**src/rtl/keypad_debouncer.sv**
```systemverilog
// Debounces a 4-digit keypad plus enter button and turns each qualified press
// into one strobe: digit accepted, compare request, or rejected press.
module keypad_debouncer #(
   parameter int DEBOUNCE_CYCLES = 16,
   parameter int MAX_DIGITS      = 8
) (
   input  logic       clk,
   input  logic       reset,
   input  logic [3:0] key,
   input  logic       enter_key,
   output logic       input_value,
   output logic [1:0] bits,
   output logic       compare,
   output logic       key_error,
   output logic [3:0] digit_count
);

   localparam int                CNT_W    = $clog2(DEBOUNCE_CYCLES);
   localparam logic [CNT_W-1:0]  CNT_LAST = CNT_W'(DEBOUNCE_CYCLES - 1);
   localparam logic [3:0]        MAX_DIG  = 4'(MAX_DIGITS);
   localparam logic [4:0]        ENTER_ONLY = 5'b10000;

   typedef enum logic [2:0] {
      IDLE,
      DEBOUNCE,
      FIRE,
      WAIT_REL,
      REL_DEBOUNCE
   } state_t;

   logic [4:0] raw;
   logic [4:0] sync1_reg;
   logic [4:0] sync2_reg;
   logic [4:0] v;

   state_t           state_reg, state_next;
   logic [CNT_W-1:0] cnt_reg, cnt_next;
   logic [4:0]       cap_reg, cap_next;
   logic [1:0]       bits_reg, bits_next;
   logic [3:0]       digit_count_reg, digit_count_next;
   logic             input_value_reg, input_value_next;
   logic             compare_reg, compare_next;
   logic             key_error_reg, key_error_next;

   logic             digit_one_hot;
   logic [1:0]       digit_idx;

   assign raw = {enter_key, key};
   assign v   = sync2_reg;

   // Two-flop synchronizer per raw button.
   generate
      for (genvar gi = 0; gi < 5; gi++) begin : g_sync
         always_ff @(posedge clk) begin
            if (reset) begin
               sync1_reg[gi] <= 1'b0;
               sync2_reg[gi] <= 1'b0;
            end else begin
               sync1_reg[gi] <= raw[gi];
               sync2_reg[gi] <= sync1_reg[gi];
            end
         end
      end
   endgenerate

   always_comb begin
      digit_one_hot = 1'b0;
      digit_idx     = 2'd0;
      case (cap_reg)
         5'b00001: begin digit_one_hot = 1'b1; digit_idx = 2'd0; end
         5'b00010: begin digit_one_hot = 1'b1; digit_idx = 2'd1; end
         5'b00100: begin digit_one_hot = 1'b1; digit_idx = 2'd2; end
         5'b01000: begin digit_one_hot = 1'b1; digit_idx = 2'd3; end
         default:  begin digit_one_hot = 1'b0; digit_idx = 2'd0; end
      endcase
   end

   always_ff @(posedge clk) begin
      if (reset) begin
         state_reg       <= IDLE;
         cnt_reg         <= '0;
         cap_reg         <= '0;
         bits_reg        <= '0;
         digit_count_reg <= '0;
         input_value_reg <= 1'b0;
         compare_reg     <= 1'b0;
         key_error_reg   <= 1'b0;
      end else begin
         state_reg       <= state_next;
         cnt_reg         <= cnt_next;
         cap_reg         <= cap_next;
         bits_reg        <= bits_next;
         digit_count_reg <= digit_count_next;
         input_value_reg <= input_value_next;
         compare_reg     <= compare_next;
         key_error_reg   <= key_error_next;
      end
   end

   always_comb begin
      state_next       = state_reg;
      cnt_next         = cnt_reg;
      cap_next         = cap_reg;
      bits_next        = bits_reg;
      digit_count_next = digit_count_reg;
      input_value_next = 1'b0;
      compare_next     = 1'b0;
      key_error_next   = 1'b0;
      case (state_reg)
         IDLE: begin
            if (v != 5'd0) begin
               cap_next   = v;
               cnt_next   = '0;
               state_next = DEBOUNCE;
            end
         end
         DEBOUNCE: begin
            // Counter stops at its terminal value so it can never wrap.
            if (v != cap_reg)
               state_next = IDLE;
            else if (cnt_reg == CNT_LAST)
               state_next = FIRE;
            else
               cnt_next = cnt_reg + 1'b1;
         end
         FIRE: begin
            state_next = WAIT_REL;
            if (digit_one_hot && (digit_count_reg < MAX_DIG)) begin
               bits_next        = digit_idx;
               input_value_next = 1'b1;
               digit_count_next = digit_count_reg + 4'd1;
            end else if (cap_reg == ENTER_ONLY) begin
               compare_next     = 1'b1;
               digit_count_next = 4'd0;
            end else begin
               key_error_next = 1'b1;
            end
         end
         WAIT_REL: begin
            if (v == 5'd0) begin
               cnt_next   = '0;
               state_next = REL_DEBOUNCE;
            end
         end
         REL_DEBOUNCE: begin
            if (v != 5'd0)
               state_next = WAIT_REL;
            else if (cnt_reg == CNT_LAST)
               state_next = IDLE;
            else
               cnt_next = cnt_reg + 1'b1;
         end
         default: state_next = IDLE;
      endcase
   end

   assign input_value = input_value_reg;
   assign bits        = bits_reg;
   assign compare     = compare_reg;
   assign key_error   = key_error_reg;
   assign digit_count = digit_count_reg;

endmodule

```
**config.mk**
```make
export PLATFORM = asap7
export DESIGN_NAME = keypad_debouncer
export DESIGN_NICKNAME = d
export VERILOG_FILES = /design/src/rtl/keypad_debouncer.sv
export SDC_FILE = /design/constraint.sdc
export NUM_CORES = 1
export LEC_CHECK = 0
export BUFFER_PORTS_ARGS = -buffer_cell BUFx2_ASAP7_75t_R
export CAP_MARGIN = 5
export CORE_ASPECT_RATIO = 1.4
export CORE_MARGIN = 2
export CORE_UTILIZATION = 55
export CORNER = BC
export DETAILED_ROUTE_END_ITERATION = 6
export PLACE_DENSITY = 0.76
export SYNTH_ARGS = -nofsm -noshare
export SYNTH_HDL_FRONTEND = slang
export SYNTH_SLANG_ARGS = --single-unit
```
**constraint.sdc**
```tcl
# times in ps, capacitances in fF
create_clock -name clk -period 270 [get_ports clk]
set_input_delay 40.5 -clock clk [delete_from_list [all_inputs] [get_ports clk]]
set_output_delay 40.5 -clock clk [all_outputs]
set_load 2 [all_outputs]
```
==> reports/metrics.csv, run 1 <==
stage,metric,value,unit
logic_synthesis,synth-compound-area-share,18.39,%
status,outcome,"complete, no violations",
clocking,clkTransAtPathRegs,26,ps
logic_synthesis,asyncSetResetFlopFracSynth,0,%
floorplanning,start_util,58.40,%
placement,hpwlAfterDp,291.9,um
routing,route.detailed.drc,0,
clocking,clock_tree_from_tritoncts,done,
routing,routed_len_inst,1.535,um
finish,layout-area-overhead-vs-synth,13.39,%
power,p_sw_share,32.66,%
logic_synthesis,netlist_area,22.76,um2
global_route,grt_usage,4.253,%
power,seq_power_share,42.3,%
routing,drt_iter0_drc,31,
timing,setup_repair_after_global_routing_missed_its_margin,no,
finish,insertedDiodeCount,0,
clocking,cts_buffers,5,
setup_path,crit-reg2reg-launch,cap_reg[3]$_SDFFE_PP0P_,
min_path,min_delay_path_depth,2,
floorplanning,core.rowCount,27,
setup_path,critPathSlowestCell,DFFHQNx1_ASAP7_75t_R,
floorplanning,die_w,9.436,um
setup_path,r2r_cells,6,
clocking,clk_latency,39,ps
setup_path,cp_data_required_time,308,ps
job,maxCapViolCount,0,
finish,finish.utilization,66.22,%
clocking,cts.root.buffer_cell,BUFx2_ASAP7_75t_R,
clocking,clock_sink_count,31,
setup_path,worst_setup_path_end_kind,flip-flop,
logic_synthesis,synthSimpleGateAreaFrac,27.93,%
setup_path,timing.critical_path.fanout_max,8,
min_path,hold_path.class,in2reg,
setup_path,critical_path.cell_chain,"XOR2x2, OR4x1, AOI211x1, AOI211x1, AO21x1, AO32x1",
logic_synthesis,yosys.area_share.xor_xnor,6.406,%
logic_synthesis,postSynthCellCount,171,
logic_synthesis,synth_top_flop_cell,DFFHQNx1_ASAP7_75t_R,
setup_path,worstSetupStartpointType,flip-flop,
clocking,cts_setup_buffers,0,
power,p_leak,15.59,nW
timing,fin_setup_tns,0,ps
timing,setup_viol,0,
timing,timing.final.crit_period,217.5,ps
logic_synthesis,largest_family_of_logic_cells_by_synthesized_area,simple AND/OR/NAND/NOR gates,
timing,final_cycle_share,80.55,%
setup_path,timing.rr.end,cnt_reg[3]$_SDFFE_PP0P_,
setup_path,arrival,256,ps
finish,mostFrequentLayoutCells,"DFFHQNx1_ASAP7_75t_R (31), INVx1_ASAP7_75t_R (23), BUFx2_ASAP7_75t_R (20)",
clocking,hold_buffers,0,
routing,viasPerCell,6.004,
global_route,grt_start_max_net_pins,17,
floorplanning,io_pins,16,
setup_path,critical_path_class,reg2reg,
routing,drt_wl_total,370,um
routing,detail-route-antenna-nets,0,
clocking,cts_buffer_depth,2,
floorplanning,die_height,11.61,um
logic_synthesis,distinct_cells_synth,28,
routing,detailroute.via_count,1447,
power,power_per_cell_area,19560,mW/mm2
global_route,grt_pass1_wl,611,um
setup_path,timing.reg2reg.setup_slack,53,ps
logic_synthesis,synth_fa_ha_area_share,0,%
logic_synthesis,synth-seq-cells,31,
global_route,via_count_of_the_first_global_routing_pass,1418,
global_route,groute.layer.m2.usage,7.045,%
timing,fin_worst_skew,2.761,ps
floorplanning,core-area,38.97,um2
global_route,grt.overflow.total,0,
timing,achievable-frequency,4598,MHz
timing,count_of_pins_over_their_slew_limit,0,
logic_synthesis,number_of_nets_produced_by_synthesis,178,
power,power.combinational.fraction,27.4,%
placement,place.gp.congestion,0.5048,
power,relative_contribution_of_the_clock_network_to_total_power,30.2,%
power,cellInternalPower,0.0003399,W
timing,slew_headroom,80.77,%
finish,nNetsFinal,193,
timing,hold_viol_final,0,
timing,tightestPinTransition,61.52,ps
clocking,ctsResizeCount,0,
finish,share_of_post_route_cells_with_drive_strength_above_1,36.36,%
global_route,top_usage_layer,M3,
routing,drt_first_pass_iters,4,
setup_path,crit_path_end,cnt_reg[3]$_SDFFE_PP0P_,
global_route,grt_util_m4,1.927,%
setup_path,cp_slowest_stage_delay,65,ps
placement,portBuffers,15,
power,p_sw,0.0001649,W
setup_path,setup.worst_path.start,cap_reg[3]$_SDFFE_PP0P_,
logic_synthesis,yosysSeqAreaShare,39.72,%
clocking,deepest_level_of_the_cts_h_tree,2,
floorplanning,die_area,109.6,um2
logic_synthesis,ys_warn_count,1,
finish,final.fill_count,212,
power,irDropWorstVdd,11.28,mV
global_route,gr-usage-m3,9.782,%
logic_synthesis,synth.avg_cell_area,0.1331,um2
setup_path,cpMostUsedCell,AOI211x1_ASAP7_75t_R,
finish,mostFrequentLayoutCell,DFFHQNx1_ASAP7_75t_R,
==> area by class of cell <==
class | instances | area, um2 | area share [%]
multi-input cells | 109 | 12.00 | 46.50
flip-flops and latches | 31 | 9.040 | 35.03
clock inverters | 2 | 0.2041 | 0.7910
well taps | 54 | 1.575 | 6.102
repair buffers | 16 | 1.181 | 4.576
inverters | 23 | 1.006 | 3.898
clock buffers | 6 | 0.8019 | 3.107
==> critical path, delay by kind of cell (launching register included) <==
kind | cells | cell delay, ps
xor+xnor | 1 | 32
flops | 1 | 65
simple gates | 1 | 30
compound gates | 4 | 88
==> how the worst min path moves through the flow <==
stage / to / slack [ps] / startpoint
CTS: sync1_reg[4]$_SDFF_PP0_ / 10 / enter_key
floorplan: sync2_reg[0]$_SDFF_PP0_ / 33 / sync1_reg[0]$_SDFF_PP0_
detailed placement: sync2_reg[4]$_SDFF_PP0_ / 33 / sync1_reg[4]$_SDFF_PP0_
finish: sync1_reg[2]$_SDFF_PP0_ / 10 / key[2]
global placement: sync2_reg[0]$_SDFF_PP0_ / 33 / sync1_reg[0]$_SDFF_PP0_
global route: sync1_reg[0]$_SDFF_PP0_ / 7 / key[0]
==> power groups by stage <==
stage / combinational (W) / sequential (W) / clock (W)
2_1_floorplan: 0.000130 / 0.000215 / 0
3_3_place_gp: 0.000136 / 0.000220 / 0
3_5_place_dp: 0.000138 / 0.000221 / 0
4_1_cts: 0.000139 / 0.000214 / 0.000153
5_1_grt: 0.000144 / 0.000215 / 0.000159
6_report: 0.000139 / 0.000214 / 0.000153
==> metal layers <==
| metal | routed length [um] | vias up |
|---|---|---|
| M7 | 0 | - |
| M6 | 0 | 0 |
| M5 | 14 | 0 |
| M4 | 30 | 13 |
| M3 | 208 | 65 |
| M2 | 116 | 765 |
| M1 | - | 604 |
==> metrics by stage <==
stage               std cells  instance area, um2  setup slack (ps)  power [W]  hold slack (ps)
floorplan                 171               22.76             65.80  0.0003451            32.84
global placement          233               24.80             59.48  0.0003558            33.01
detailed placement        233               24.80             53.11  0.0003582            33.34
CTS                       241               25.81             54.11  0.0005051            9.538
global route              241               25.81             45.10  0.0005178            7.301
finish                    241               25.81             52.52  0.0005048            10.45
==> cell usage after synthesis, drive strengths merged (6+ instances only) <==
library cell	instances	share of area, %
DFFHQN	31	40
INV	23	4.4
AND2	13	5.0
NAND2	12	4.6
NOR2	11	4.5
OA211	9	4.6
BUF	8	3.1
XOR2	8	5.7
AND3	7	2.7
OA21	7	3.1
OR3	7	2.7
AOI21	6	3.1
==> logic make-up after synthesis <==
| family | count (synthesis) |
|---|---|
| compound gates | 35 |
| xor+xnor | 9 |
| buf+inv | 31 |
| flops | 31 |
| simple gates | 65 |
Note: power is estimated with default switching activity, not from simulation.
==> run 2: changes to the inputs <==
--- a/config.mk
+++ b/config.mk
@@ -9,10 +9,10 @@
 export CAP_MARGIN = 5
 export CORE_ASPECT_RATIO = 1.4
 export CORE_MARGIN = 2
-export CORE_UTILIZATION = 55
+export CORE_UTILIZATION = 53
 export CORNER = BC
 export DETAILED_ROUTE_END_ITERATION = 6
-export PLACE_DENSITY = 0.76
+export PLACE_DENSITY = 0.77
 export SYNTH_ARGS = -nofsm -noshare
 export SYNTH_HDL_FRONTEND = slang
 export SYNTH_SLANG_ARGS = --single-unit
==> constraint.sdc (replaced) <==
# times in ps, capacitances in fF
create_clock -name clk -period 170 [get_ports clk]
set_input_delay 25.5 -clock clk [delete_from_list [all_inputs] [get_ports clk]]
set_output_delay 25.5 -clock clk [all_outputs]
set_load 2 [all_outputs]
==> run 2 against run 1 <==
  * The flow now finishes with violations (negative setup slack)
  * Register-to-register slack worse by 76 ps
  * Critical path depth increased by 2
  * Sequential power grew 50%
  * Sequential share of layout area fell by 5.6 points
==> reports/metrics.csv, run 2 (synthesis results as in run 1) <==
stage,metric,value,unit,change
routing,routed_len_inst,1.410,um,-8.1%
finish,nNetsFinal,245,,+27%
global_route,grt_usage,4.995,%,+0.74 points
finish,finish.instance_area,30.79,um2,+19%
status,failed_checks,negative setup slack,,
global_route,grt.overflow.total,0,,unchanged
timing,fin_setup_tns,-194.3,ps,-194.3 ps
clocking,clkTransAtPathRegs,24,ps,-2 ps
timing,hold_viol_final,0,,unchanged
routing,m4_routed_wirelength,31,um,+3.3%
clocking,deepest_level_of_the_cts_h_tree,2,,unchanged
clocking,cts_buffers,5,,unchanged
floorplanning,start_util,55.20,%,-3.2 points
power,p_leak,21.39,nW,+37%
routing,dr_wl_m3,239,um,+15%
timing,count_of_pins_over_their_slew_limit,0,,unchanged
setup_path,cp_data_required_time,201,ps,-108 ps
global_route,grt_pass1_wl,730,um,+19%
finish,finish.utilization,74.68,%,+8.5 points
global_route,via_count_of_the_first_global_routing_pass,1723,,+22%
power,irDropWorstVdd,10.22,mV,-9.4%
min_path,min-delay-start,key[0],,
placement,portBuffers,15,,unchanged
routing,drt_m2_wl,135,um,+16%
setup_path,timing.critical_path.fanout_max,5,,-3
global_route,grt_start_max_net_pins,15,,-2
routing,route.detailed.drc,0,,unchanged
routing,drt_wl_total,416,um,+12%
finish,layout-area-overhead-vs-synth,35.30,%,
routing,viasPerCell,5.600,,-6.7%
floorplanning,die_w,9.538,um,+1.1%
routing,detail-route-antenna-nets,0,,unchanged
setup_path,timing.reg2reg.setup_slack,-24,ps,-76 ps
timing,fin_worst_skew,3.328,ps,+0.5671 ps
finish,share_of_post_route_cells_with_drive_strength_above_1,52.30,%,+16 points
clocking,clock_tree_from_tritoncts,done,,
placement,place_inst,275,,+18%
clocking,cts_buffer_depth,2,,unchanged
setup_path,critical_path_class,reg2reg,,
power,power_per_cell_area,27800,mW/mm2,+42%
timing,achievable-frequency,5164,MHz,+12%
setup_path,r2r_cells,8,,+2
setup_path,timing.rr.end,bits[0]$_SDFFE_PP0P_,,
timing,worst_slack,-23.66,ps,-76.18 ps
floorplanning,die_area,112.1,um2,+2.3%
clocking,cts.root.buffer_cell,BUFx2_ASAP7_75t_R,,
routing,detailroute.via_count,1652,,+14%
finish,final-instance-count-excl-fill,295,,+22%
timing,hold_ws,8.182,ps,-2.272 ps
setup_path,worstSetupStartpointType,flip-flop,,
floorplanning,core.rowCount,28,,+3.7%
timing,final_cycle_share,113.9,%,+33 points
placement,placed_area,28.88,um2,+16%
clocking,clock_sink_count,31,,unchanged
placement,place.gp.congestion,0.4900,,-2.9%
placement,hpwlAfterDp,340.3,um,+17%
routing,drt_iter0_drc,42,,+35%
setup_path,worst_setup_path_end_kind,flip-flop,,
floorplanning,io_pins,16,,unchanged
job,maxCapViolCount,0,,unchanged
min_path,hold_critical_path_endpoint,sync1_reg[0]$_SDFF_PP0_,,
floorplanning,die_height,11.75,um,+1.2%
status,outcome,"complete, but fails checks",,
min_path,min_delay_path_depth,3,,+1
finish,mostFrequentLayoutCell,BUFx3_ASAP7_75t_R,,
floorplanning,core-area,41.23,um2,+5.8%
timing,slew_headroom,84.20,%,+3.4 points
timing,tightestPinTransition,50.57,ps,-10.95 ps
routing,drt_first_pass_iters,3,,-1
min_path,hold_path.class,in2reg,,
setup_path,arrival,224,ps,-32 ps
finish,mostFrequentLayoutCells,"BUFx3_ASAP7_75t_R (42), DFFHQNx1_ASAP7_75t_R (29), BUFx2_ASAP7_75t_R (26)",,
timing,setup_viol,14,,+14
clocking,clk_latency,38,ps,about the same
timing,timing.final.crit_period,193.7,ps,-23.82 ps
routing,routed.top_layer,M5,,
finish,insertedDiodeCount,0,,unchanged
setup_path,crit-reg2reg-launch,cap_reg[3]$_SDFFE_PP0P_,,
timing,setup_repair_after_global_routing_missed_its_margin,yes,,
## run 2: timing repair
item                                    CTS  global route
endpoints found under the setup margin   14            15
cloned                                    0             0
gates resized for setup                   3             1
setup buffers                             3             3
hold buffers                              6             0
hold endpoints to repair                  7             0
pin swaps                                13            12
## run 2: final cells by class
type                            count  area, um2
Fill cell                         211      10.44
Clock inverter                      1    0.07290
Inverter                           23      1.021
Clock buffer                        7     0.7144
Tap cell                           56      1.633
Sequential cell                    31      9.069
Multi-Input combinational cell    109      12.35
Timing Repair Buffer               68      5.934
## run 2: worst max path at each step
stage	slack [ps]	from	endpoint
global route	-28	cap_reg[3]$_SDFFE_PP0P_	bits[0]$_SDFFE_PP0P_
finish	-24	cap_reg[3]$_SDFFE_PP0P_	bits[0]$_SDFFE_PP0P_
global placement	-27	cap_reg[3]$_SDFFE_PP0P_	cnt_reg[2]$_SDFFE_PP0P_
floorplan	-32	sync2_reg[2]$_SDFF_PP0_	cnt_reg[2]$_SDFFE_PP0P_
CTS	-24	cap_reg[3]$_SDFFE_PP0P_	bits[0]$_SDFFE_PP0P_
detailed placement	-33	cap_reg[3]$_SDFFE_PP0P_	cnt_reg[3]$_SDFFE_PP0P_
## run 2: report_power, final
part	total [W]	internal, W	leakage [nW]	switching, W
combinational	0.000337	0.000183	15.7	0.000154
clock	0.000198	0.0000963	0.582	0.000101
sequential	0.000321	0.000306	5.14	0.0000156
## run 2: through the flow
step           total power [W]  setup WS (ps)
2_1_floorplan        0.0005528         -32.34
3_3_place_gp         0.0006481         -27.22
3_5_place_dp         0.0006533         -32.80
4_1_cts              0.0008514         -24.31
5_1_grt              0.0008802         -28.06
6_report             0.0008560         -23.66
## run 2: routing by layer
| metal | track usage, % | up-vias |
|---|---|---|
| M1 | - | 709 |
| M4 | 2.126 | 12 |
| M7 | 0 | - |
| M6 | 0 | 0 |
| M5 | 1.598 | 0 |
| M2 | 8.271 | 885 |
| M3 | 11.87 | 46 |
## run 2: critical path: stages (launching register included)
cell,delay (ps)
DFFHQNx2_ASAP7_75t_R,50
BUFx6f_ASAP7_75t_R,17
XOR2x1_ASAP7_75t_R,16
AND2x2_ASAP7_75t_R,15
OA21x2_ASAP7_75t_R,18
OA211x2_ASAP7_75t_R,30
BUFx6f_ASAP7_75t_R,17
NOR2x1_ASAP7_75t_R,7
OA21x2_ASAP7_75t_R,16
